<file path="src/rtl/fetch_stage.sv">
// Instruction fetch front end: one outstanding memory request, 2-entry {pc, instr}
// buffer toward decode, and redirect handling that discards a response already in flight.
module fetch_stage #(
  parameter logic [31:0] BOOT_ADDR = 32'h0000_0080
) (
  input  logic        clk_i,
  input  logic        rst_ni,
  output logic        instr_req_o,
  output logic [31:0] instr_addr_o,
  input  logic        instr_gnt_i,
  input  logic        instr_rvalid_i,
  input  logic [31:0] instr_rdata_i,
  input  logic        redirect_i,
  input  logic [31:0] redirect_pc_i,
  output logic        dec_req_o,
  input  logic        dec_ack_i,
  output logic [31:0] dec_instr_o,
  output logic [31:0] dec_pc_o
);

  typedef enum logic [1:0] {
    S_IDLE,
    S_REQ,
    S_WAIT,
    S_FLUSH_WAIT
  } state_t;

  state_t      r_state;
  state_t      w_state_next;
  logic [31:0] r_pc;
  logic [31:0] w_pc_next;
  logic [31:0] r_addr;
  logic        r_flush_pending;
  logic        w_flush_pending_next;
  logic        r_instr_req;
  logic        r_dec_req;
  logic [1:0]  r_count;
  logic [1:0]  w_count_next;
  logic        w_push;
  logic        w_pop;
  logic [31:0] r_fifo_pc    [0:1];
  logic [31:0] r_fifo_instr [0:1];

  // A redirect cancels both the buffer write and the decode handshake of its cycle.
  assign w_push = (r_state == S_WAIT) && instr_rvalid_i && !redirect_i;
  assign w_pop  = (r_count != 2'd0) && dec_ack_i && !redirect_i;

  always_comb begin
    if (redirect_i) begin
      w_count_next = 2'd0;
    end else begin
      w_count_next = r_count + {1'b0, w_push} - {1'b0, w_pop};
    end
  end

  always_comb begin
    w_state_next         = r_state;
    w_flush_pending_next = r_flush_pending;
    w_pc_next            = r_pc;
    if (redirect_i) begin
      w_pc_next = redirect_pc_i & ~32'h0000_0003;
    end
    case (r_state)
      S_IDLE: begin
        if (redirect_i || (r_count < 2'd2)) begin
          w_state_next = S_REQ;
        end
      end
      S_REQ: begin
        if (instr_gnt_i) begin
          w_flush_pending_next = 1'b0;
          if (redirect_i || r_flush_pending) begin
            w_state_next = S_FLUSH_WAIT;
          end else begin
            w_state_next = S_WAIT;
            w_pc_next    = r_addr + 32'd4;
          end
        end else if (redirect_i) begin
          // Address must stay stable until granted; the response is dropped later.
          w_flush_pending_next = 1'b1;
        end
      end
      S_WAIT: begin
        if (instr_rvalid_i) begin
          if (redirect_i || (w_count_next < 2'd2)) begin
            w_state_next = S_REQ;
          end else begin
            w_state_next = S_IDLE;
          end
        end else if (redirect_i) begin
          w_state_next = S_FLUSH_WAIT;
        end
      end
      S_FLUSH_WAIT: begin
        if (instr_rvalid_i) begin
          w_state_next = S_REQ;
        end
      end
      default: begin
        w_state_next = S_IDLE;
      end
    endcase
  end

  always_ff @(posedge clk_i) begin
    if (!rst_ni) begin
      r_state         <= S_IDLE;
      r_pc            <= BOOT_ADDR;
      r_addr          <= BOOT_ADDR;
      r_flush_pending <= 1'b0;
      r_instr_req     <= 1'b0;
      r_dec_req       <= 1'b0;
      r_count         <= 2'd0;
    end else begin
      r_state         <= w_state_next;
      r_pc            <= w_pc_next;
      r_flush_pending <= w_flush_pending_next;
      r_instr_req     <= (w_state_next == S_REQ);
      r_dec_req       <= (w_count_next != 2'd0);
      r_count         <= w_count_next;
      if ((w_state_next == S_REQ) && (r_state != S_REQ)) begin
        r_addr <= w_pc_next;
      end
    end
  end

  // Shift-style buffer: entry 0 is always the head, so decode outputs come straight from flops.
  always_ff @(posedge clk_i) begin
    if (!rst_ni) begin
      r_fifo_pc[0]    <= 32'd0;
      r_fifo_pc[1]    <= 32'd0;
      r_fifo_instr[0] <= 32'd0;
      r_fifo_instr[1] <= 32'd0;
    end else if (w_push && w_pop) begin
      if (r_count == 2'd1) begin
        r_fifo_pc[0]    <= r_addr;
        r_fifo_instr[0] <= instr_rdata_i;
      end else begin
        r_fifo_pc[0]    <= r_fifo_pc[1];
        r_fifo_instr[0] <= r_fifo_instr[1];
        r_fifo_pc[1]    <= r_addr;
        r_fifo_instr[1] <= instr_rdata_i;
      end
    end else if (w_push) begin
      if (r_count == 2'd0) begin
        r_fifo_pc[0]    <= r_addr;
        r_fifo_instr[0] <= instr_rdata_i;
      end else begin
        r_fifo_pc[1]    <= r_addr;
        r_fifo_instr[1] <= instr_rdata_i;
      end
    end else if (w_pop) begin
      r_fifo_pc[0]    <= r_fifo_pc[1];
      r_fifo_instr[0] <= r_fifo_instr[1];
    end
  end

  assign instr_req_o  = r_instr_req;
  assign instr_addr_o = r_addr;
  assign dec_req_o    = r_dec_req;
  assign dec_pc_o     = r_fifo_pc[0];
  assign dec_instr_o  = r_fifo_instr[0];

endmodule
</file>
<file path="config.mk">
export PLATFORM = asap7
export DESIGN_NAME = fetch_stage
export DESIGN_NICKNAME = d
export VERILOG_FILES = /design/src/rtl/fetch_stage.sv
export SDC_FILE = /design/constraint.sdc
export NUM_CORES = 1
export LEC_CHECK = 0
export ABC_AREA = 1
export ABC_CLOCK_PERIOD_IN_PS = 730
export BUFFER_PORTS_ARGS = -buffer_cell BUFx2_ASAP7_75t_R
export CORE_MARGIN = 0.75
export CORE_UTILIZATION = 40
export CORNER = WC
export CTS_BUF_LIST = BUFx2_ASAP7_75t_R
export DETAILED_ROUTE_END_ITERATION = 8
export HOLD_SLACK_MARGIN = 15.0
export PLACE_DENSITY_LB_ADDON = 0.1
export RECOVER_POWER = 50
export SLEW_MARGIN = 0
export SYNTH_ARGS = -nofsm -noshare
export SYNTH_HDL_FRONTEND = slang
export SYNTH_SLANG_ARGS = --single-unit
</file>
<file path="constraint.sdc">
# times in ps, capacitances in fF
create_clock -name clk_i -period 730 [get_ports clk_i]
set_input_delay 146 -clock clk_i [delete_from_list [all_inputs] [get_ports clk_i]]
set_output_delay 146 -clock clk_i [all_outputs]
set_load 1 [all_outputs]
</file>
==> results of run 1 <==
==> kinds of logic after synthesis <==
group | count (synthesis) | synth area share [%]
simple gates | 415 | 24.6
compound gates | 358 | 25.9
buf+inv | 292 | 10.5
flops | 199 | 37.9
xor+xnor | 10 | 1.06
==> Yosys cell counts (7+ instances only) <==
library cell	number	area, um^2
NOR2x1	144	12.6
NAND2x1	202	17.7
BUFx2	57	4.16
AO21x1	104	9.10
INVx1	210	9.19
OA21x2	74	7.55
AND3x1	10	0.875
XOR2x2	9	1.44
AOI22x1	64	9.33
OR3x1	10	0.875
AND2x2	26	2.27
AOI21x1	67	7.81
OAI21x1	36	4.20
NAND3x1	7	1.12
DFFHQNx1	199	58.0
BUFx6f	9	1.31
==> metal layers <==
| layer | global-route usage (%) | vias up |
|---|---|---|
| M7 | 0 | - |
| M6 | 0 | 0 |
| M5 | 2.15 | 0 |
| M4 | 2.21 | 103 |
| M3 | 17.4 | 396 |
| M2 | 21.7 | 5485 |
| M1 | - | 4294 |
==> through the flow <==
stage	total power, mW	instances	setup slack, ps	hold WS, ps	instance area [um^2]
CTS	0.516	1573	129	31.9	169
detailed placement	0.407	1541	89.9	77.3	166
floorplan	0.377	1274	216	74.9	153
global placement	0.407	1541	93.9	76.8	166
finish	0.511	1573	84.8	38.7	168
global route	0.531	1573	60.0	22.2	168
==> cell type report <==
type / instances / share of cell area (%)
inverters: 217 / 5.77
multi-input cells: 783 / 46.9
flip-flops and latches: 199 / 34.5
clock inverters: 14 / 0.624
repair buffers: 198 / 8.96
well taps: 144 / 2.50
clock buffers: 18 / 0.780
==> power breakdown <==
group	internal [mW]	switching, mW	leakage, nW
clock	0.0269	0.0887	32.5
sequential	0.273	0.0123	549
combinational	0.0469	0.0613	1300
==> worst paths after layout <==
kind,from,endpoint,slack [ps]
hold / removal,instr_rvalid_i,r_state[1],39
setup reg to reg,r_state[0],instr_addr_o[22],85
setup / recovery,r_state[0],instr_addr_o[22],85
hold reg to reg,r_fifo_pc[0][26],r_fifo_pc[0][26],74
==> critical path, stage by stage, from the launching register on <==
cell,delay [ps]
DFFHQNx1,109
INVx1,34
NAND2x1,24
NOR2x1,46
AND2x4,82
INVx2,23
BUFx2,104
OA211x2,110
AOI21x1,27
NAND2x1,20
AOI21x1,22
==> state kept, by name, summed over array words and instances, names as in the netlist <==
register         count
r_flush_pending      1
r_count              2
dec_req_o            1
r_state              2
r_fifo_pc           64
r_fifo_instr        64
r_pc                32
instr_req_o          1
instr_addr_o        32
==> metrics.txt, run 1 <==
status finished clean; Post-CTS Setup Inserts 0; clock root buffer BUFx2; Resized cells post-CTS 0; count of cell types in the netlist 35; CP Class flip-flop to flip-flop; Mapped Avg Cell Area 0.120 um^2; Final period util 88.4%; WL final 3200 um; Worst setup SP type flip-flop; # port buffers between 150 and 200; post-synthesis net count 1344; TritonCTS clock tree done; antenna viol nets, final 0; All-Layer GR Usage 8.91%; Mapped Area 153 um^2; multi-input logic area 78.9 um^2; power per cell area around 3000 mW/mm^2; core area ~380 um^2; max frequency approximately 1500 MHz; clock buffer depth 2; Max-slew headroom 14.8%; Congestion Overflow GR 0; most used flip-flop cell after synthesis DFFHQNx1; WL M2 1420 um; clock slew at reported path FFs about 84 ps; Tightest Hold Check Type primary input to flip-flop; YS warnings 1; H-tree depth 4; leakage power roughly 1900 nW; Detail Route M3 WL 1480 um; via/cell ratio 6.53; post-layout min period ~650 ps; DRC 0; maximum VDD drop ~1.1 mV; vias in the first global route approximately 9500; hold buffer count at CTS 0; dpl hpwl about 2300 um; DR iter-0 viols 151; Worst R2R Path Depth 10; setup tns final 0 ps; Max Used Layer M5; Die H approximately 21 um; CP endpoint kind flip-flop; Seq/Total Area, Yosys 37.9%; Max Slew Vio Count 0; Sink Count 199; Clock Latency Late Sink roughly 150 ps; nets between 1000 and 1500; final core occ 44.3%; Seq cells post-synth 199; row count 72; Max Cap Viol 0; layout cell share with drive strength beyond 1 25.2%; die area 444 um^2; CP Max Fanout 35; Arr. time, crit path 761 ps; TritonRoute pass-1 iters 4; largest net degree at the start of global routing just over 50; initial core utilization 40.3%; area delta synth->final 9.80%; FILL cells 2105; gpl congestion 0.568; routed len/inst 2.03 um; most common cell after layout, fill and taps aside INVx1; Least-Margin Pin Slew 273 ps; Fin Clk Skew 16.2 ps; Storage cell area 58.0 um^2; DR WL M4 208 um; Worst Path Required 846 ps; via count 10300; most frequent cells in the layout INVx1, NAND2x1, BUFx2, DFFHQNx1, NOR2x1; Die Wd about 21 um; ys async rst share 0%; first-pass GRT wire length 4940 um; Hold Path Depth 3; Final setup viols 0; CTS Buf Count 17; unrepaired setup endpoints after global routing no; Fin. Hold Viols 0; # IOs 168; Synth Instances about 1300; diodes inserted 0
(Power assumes the default switching activity.)
==> run 2: changes to the inputs <==
- ABC_AREA: 1 -> unset
==> run 2 against run 1 <==
Effect of this change:
- worst setup slack better by 0.83 ps
- the flow now finishes with violations (max-slew violations)
- via count is 0.25% lower
- area after synthesis is 6.8% lower
==> metrics.txt, run 2 <==
status finished with violations (was finished clean); failing checks max-slew violations; WL M2 1510 um (was 1420 um); Fin Clk Skew 16.8 ps (was 16.2 ps); # IOs 168 (unchanged); layout cell share with drive strength beyond 1 34.9% (was 25.2%); via count 10300 (about the same); GR Layer Usage M3 16.3% (was 17.4%); DR iter-0 viols 249 (was 151); dpl hpwl 2190 um (was 2340 um); core area 351 um^2 (was 380 um^2); RR Startpoint r_state[1] (was r_state[0]); ys async rst share 0% (unchanged); FILL cells 1907 (was 2105); most used flip-flop cell after synthesis DFFHQNx1 (unchanged); max frequency 1550 MHz (about the same); Seq/Total Area, Yosys 40.6% (was 37.9%); top-count cell post-synth DFFHQNx1 (was INVx1); Mapped Avg Cell Area 0.125 um^2 (was 0.120 um^2); multi-input logic area 69.8 um^2 (was 78.9 um^2); Worst Path Required 868 ps (was 846 ps); Die H 20.4 um (was 21.1 um); clock buffer depth 2 (unchanged); biggest regs r_fifo_instr (64), r_fifo_pc (64) (unchanged); area delta synth->final 8.89% (was 9.80%); Synth Instances 1138 (was 1274); Max-slew headroom -28.4% (was 14.8%); post-synthesis net count 1208 (was 1344); top post-synthesis cells by count DFFHQNx1, INVx1, BUFx2 (was INVx1, NAND2x1, DFFHQNx1); Congestion Overflow GR 0 (unchanged); top cells by area, synth DFFHQNx1, OA21x2, AO21x1 (was DFFHQNx1, NAND2x1, NOR2x1); DR WL M4 225 um (was 208 um); most frequent cells in the layout BUFx2, DFFHQNx1, INVx1, AO21x1, NAND2x1 (was INVx1, NAND2x1, BUFx2, DFFHQNx1, NOR2x1); TritonCTS clock tree done (unchanged); nets 1307 (was 1486); Resized cells post-CTS 0 (unchanged); YS warnings 1 (unchanged); row count 69 (was 72); GR Util M2 24.5% (was 21.7%); post-layout min period 644 ps (was 645 ps); gpl congestion 0.546 (was 0.568); Clock Latency Late Sink 146 ps (was 145 ps); share of the synthesized area in the top cell type 40.6% (was 37.9%); Tightest Hold Check Type primary input to flip-flop (unchanged); power per cell area 3270 mW/mm^2 (was 3030 mW/mm^2); CP endpoint kind flip-flop (unchanged); Final setup viols 0 (unchanged); Worst setup SP type flip-flop (unchanged); clock slew at reported path FFs 84 ps (about the same); total chip power 0.509 mW (was 0.511 mW); diodes inserted 0 (unchanged); Hold Path Origin redirect_pc_i[5] (was instr_rvalid_i); CP Class flip-flop to flip-flop (unchanged); initial core utilization 40.7% (was 40.3%); Sink Count 199 (unchanged); unrepaired setup endpoints after global routing no (unchanged); Max Cap Viol 0 (unchanged); Hold Path End r_pc[5] (was r_state[1]); # port buffers 165 (unchanged); maximum VDD drop 1.03 mV (was 1.08 mV); setup tns final 0 ps (unchanged); Die Wd 20.4 um (was 21.1 um); vias in the first global route 9251 (was 9537); Seq cells post-synth 199 (unchanged); Fin. Hold Viols 0 (unchanged); TritonRoute pass-1 iters 4 (unchanged); Hold Path Depth 3 (unchanged); Mapped Area 143 um^2 (was 153 um^2); Post-CTS Setup Inserts 0 (unchanged); cell taking the most area after synthesis DFFHQNx1 (unchanged); Max Slew Vio Count 36 (was 0); largest net degree at the start of global routing 54 (was 51); H-tree depth 4 (unchanged); setup slack, reg-to-reg 86 ps (was 85 ps); M4 Resource Use GR 2.74% (was 2.21%); count of cell types in the netlist 33 (was 35); via/cell ratio 7.39 (was 6.53); layer with the highest usage M2 (unchanged); clock root buffer BUFx2 (unchanged); CP Max Fanout 35 (unchanged); Final period util 88.3% (was 88.4%); Least-Margin Pin Slew 411 ps (was 273 ps); WL final 3210 um (was 3200 um); All-Layer GR Usage 9.24% (was 8.91%); CTS Buf Count 17 (unchanged); Detail Route M3 WL 1390 um (was 1480 um); RR Endpoint r_fifo_pc[1][9] (was instr_addr_o[22]); die area 416 um^2 (was 444 um^2); Worst R2R Path Depth 5 (was 10); Storage cell area 58.0 um^2 (unchanged); Arr. time, crit path 783 ps (was 761 ps); leakage power 1870 nW (was 1880 nW); hold buffer count at CTS 0 (unchanged); antenna viol nets, final 0 (unchanged); routed len/inst 2.31 um (was 2.03 um); first-pass GRT wire length 4860 um (was 4940 um); DRC 0 (unchanged)
-- run 2: cell type report --
type                    instances  area share [%]
multi-input cells             679            44.9
flip-flops and latches        199            37.3
repair buffers                193            9.39
inverters                     147            4.14
well taps                     138            2.59
clock buffers                  18           0.844
clock inverters                14           0.816
-- run 2: worst max path at each step --
stage | start | to | slack (ps)
finish | r_state[1] | r_fifo_pc[1][9] | 86
global route | r_state[1] | r_fifo_pc[1][8] | 70
CTS | instr_addr_o[6] | instr_addr_o[24] | 126
detailed placement | redirect_i | instr_addr_o[17] | 107
global placement | redirect_i | instr_addr_o[19] | 101
floorplan | redirect_i | instr_addr_o[20] | 184
-- run 2: kinds of logic (layout without fill, tap and decap cells) --
group                     after synthesis  after routing  share of synthesized area [%]
xor gates and xnor gates               13             13                           1.47
buffers and inverters                 260            372                           10.5
DFF                                   199            199                           40.6
AOI/OAI and AO/OA                     330            330                           26.2
and+or+nand+nor                       336            336                           21.3
-- run 2: report_power, final --
| group | internal (mW) | switching [mW] |
|---|---|---|
| clock | 0.0293 | 0.0931 |
| sequential | 0.273 | 0.0187 |
| combinational | 0.0476 | 0.0456 |
| total | 0.350 | 0.157 |
-- run 2: stage by stage --
stage	hold slack (ps)	area [um^2]	instances	worst slack [ps]	util [%]
2_1_floorplan	77.8	143	1138	184	-
3_3_place_gp	79.2	153	1356	101	43.6
3_5_place_dp	80.1	153	1356	107	43.6
4_1_cts	25.9	155	1388	126	44.3
5_1_grt	16.8	155	1388	69.8	44.3
6_report	32.4	155	1388	85.6	44.3
-- run 2: worst max-delay path, stage by stage (launching register included) --
cell,delay (ps)
DFFHQNx1,136
INVx1,60
AND4x1,86
AO21x1,205
BUFx6f,113
OAI21x1,26
-- run 2: metal layers --
layer,vias up,part of all wire (%)
M7,-,0
M6,0,0
M4,105,7.0
M5,0,2.7
M1,4024,-
M3,493,43
M2,5630,47
==> run 3: changes to the inputs <==
- ABC_CLOCK_PERIOD_IN_PS: 730 -> 680
- PLACE_DENSITY_LB_ADDON: 0.1 -> unset
- clock period: 730 -> 680 ps (I/O delays scaled with it)
==> run 3 against run 2 <==
Effect of this change:
- the flow now finishes without violations
- largest power group unchanged
- critical path depth is the same
- register-to-register slack lost 6 ps
- critical endpoint is now r_fifo_pc[1][15]
- utilization grew 0.11 points
- count of clock-buffer cells in the layout shrank 1
- total power increased by 7.0%
- die area unchanged
==> metrics.txt, run 3 (synthesized netlist as in run 2, its figures left out) <==
Pint 0.375 mW (was 0.350 mW); largest net degree at the start of global routing 63 (was 54); Psw 0.168 mW (was 0.157 mW); TritonRoute pass-1 iters 5 (was 4); initial core utilization 40.7% (unchanged); diodes inserted 0 (unchanged); Clock Latency Late Sink 144 ps (was 146 ps); Congestion Overflow GR 0 (unchanged); power per cell area 3500 mW/mm^2 (was 3270 mW/mm^2); RR Endpoint r_fifo_pc[1][15] (was r_fifo_pc[1][9]); most common cell after layout, fill and taps aside BUFx2; most frequent cells in the layout BUFx2, DFFHQNx1, INVx1, AO21x1, NAND2x1 (unchanged); vias in the first global route 9309 (was 9251); Hold Path End r_fifo_instr[1][30] (was r_pc[5]); die area 416 um^2 (unchanged); Final period util 88.3% (about the same); Comb power frac 18.7% (was 18.6%); DRC 0 (unchanged); CP Class flip-flop to flip-flop (unchanged); nets 1312 (was 1307); Arr. time, crit path 733 ps (was 783 ps); Max Cap Viol 0 (unchanged); antenna viol nets, final 0 (unchanged); status finished clean (was finished with violations); biggest regs r_fifo_instr (64), r_fifo_pc (64) (unchanged); row count 69 (unchanged); Clk pwr share 23.8% (was 24.1%); Sink Count 199 (unchanged); maximum VDD drop 1.13 mV (was 1.03 mV); core area 351 um^2 (unchanged); area delta synth->final 9.15% (was 8.89%); Worst R2R Path Depth 5 (unchanged); RR Startpoint r_state[1] (unchanged); unrepaired setup endpoints after global routing no (unchanged); Max-slew headroom 13.6% (was -28.4%); WL final 3160 um (was 3210 um); max frequency 1670 MHz (was 1550 MHz); dpl hpwl 2150 um (was 2190 um); clock root buffer BUFx2 (unchanged); CP endpoint kind flip-flop (unchanged); H-tree depth 4 (unchanged); layout cell share with drive strength beyond 1 35.1% (was 34.9%); All-Layer GR Usage 9.18% (was 9.24%); total chip power 0.545 mW (was 0.509 mW); TritonCTS clock tree done (unchanged); setup tns final 0 ps (unchanged); clock slew at reported path FFs 81 ps (was 84 ps); setup slack, reg-to-reg 80 ps (was 86 ps); Hold Path Depth 3 (unchanged); Max Slew Vio Count 0 (was 36); CTS Buf Count 17 (unchanged); Tightest Hold Check Type primary input to flip-flop (unchanged); Post-CTS Setup Inserts 0 (unchanged); DR iter-0 viols 226 (was 249); Hold Path Origin instr_rdata_i[30] (was redirect_pc_i[5]); gpl congestion 0.549 (was 0.546); switch share 30.9% (about the same); # IOs 168 (unchanged); Fin Clk Skew 16.6 ps (was 16.8 ps); clock buffer depth 2 (unchanged); Least-Margin Pin Slew 276 ps (was 411 ps); first-pass GRT wire length 4830 um (was 4860 um); Die Wd 20.4 um (unchanged); Die H 20.4 um (unchanged); Worst setup SP type flip-flop (unchanged); Final setup viols 0 (unchanged); via count 10200 (was 10300); # port buffers 165 (unchanged); Worst Path Required 813 ps (was 868 ps); Sequential Power Share 57.5% (was 57.4%); leakage power 1880 nW (was 1870 nW); post-layout min period 600 ps (was 644 ps); Fin. Hold Viols 0 (unchanged); via/cell ratio 7.33 (was 7.39); CP Max Fanout 32 (was 35); routed len/inst 2.27 um (was 2.31 um)
run 3: metrics by stage:
step           hold slack [ps]  util [%]  std cells  worst slack, ps  cell area (um^2)
2_1_floorplan             77.8         -       1138              144               143
3_5_place_dp              80.0      43.5       1356             84.5               153
3_3_place_gp              79.2      43.5       1356             82.7               153
6_report                  41.9      44.4       1393             79.7               156
4_1_cts                   20.7      44.3       1388              109               156
5_1_grt                   20.0      44.4       1393             58.4               156
run 3: layer usage:
layer	vias up	GRT usage (%)	wire length, um
M3	483	16.5	1400
M5	2	2.63	108
M2	5568	23.7	1430
M1	4034	-	-
M4	123	2.33	216
M7	-	0	0
M6	0	0	0
run 3: how the worst max path moves through the flow:
| stage | slack, ps | from | end | cells after the start |
|---|---|---|---|---|
| finish | 80 | r_state[1] | r_fifo_pc[1][15] | 5 |
| detailed placement | 85 | redirect_i | r_fifo_pc[0][14] | 8 |
| floorplan | 144 | redirect_i | instr_addr_o[20] | 7 |
| global placement | 83 | instr_rvalid_i | instr_addr_o[18] | 7 |
| CTS | 109 | instr_addr_o[9] | instr_addr_o[24] | 6 |
| global route | 58 | r_state[1] | r_fifo_pc[1][13] | 5 |
run 3: power groups by stage:
stage / clock network, mW / registers [mW] / logic, mW
detailed placement: 0 / 0.324 / 0.102
finish: 0.130 / 0.313 / 0.102
global route: 0.140 / 0.315 / 0.108
floorplan: 0 / 0.317 / 0.0804
global placement: 0 / 0.323 / 0.102
CTS: 0.132 / 0.313 / 0.102
run 3: area by class of cell:
| class | instances | area, um^2 |
|---|---|---|
| tap | 138 | 4.02 |
| sequential | 199 | 58.0 |
| timing repair buffer | 198 | 14.8 |
| clock buffer | 17 | 1.24 |
| multi-input combinational | 679 | 69.8 |
| clock inverter | 15 | 1.52 |
| inverter | 147 | 6.43 |
| fill | 1895 | 195 |
run 3: worst max-delay path, stage by stage (launching register included):
cell,delay (ps)
DFFHQNx1,132
INVx1,59
AND4x1,79
AO21x1,107
BUFx2,161
OAI21x1,38
run 3: what timing repair did:
item	4_1_cts	5_1_grt
hold buffers	0	5
resized for setup	0	0
setup endpoints to repair	0	0
hold endpoints to repair	0	5
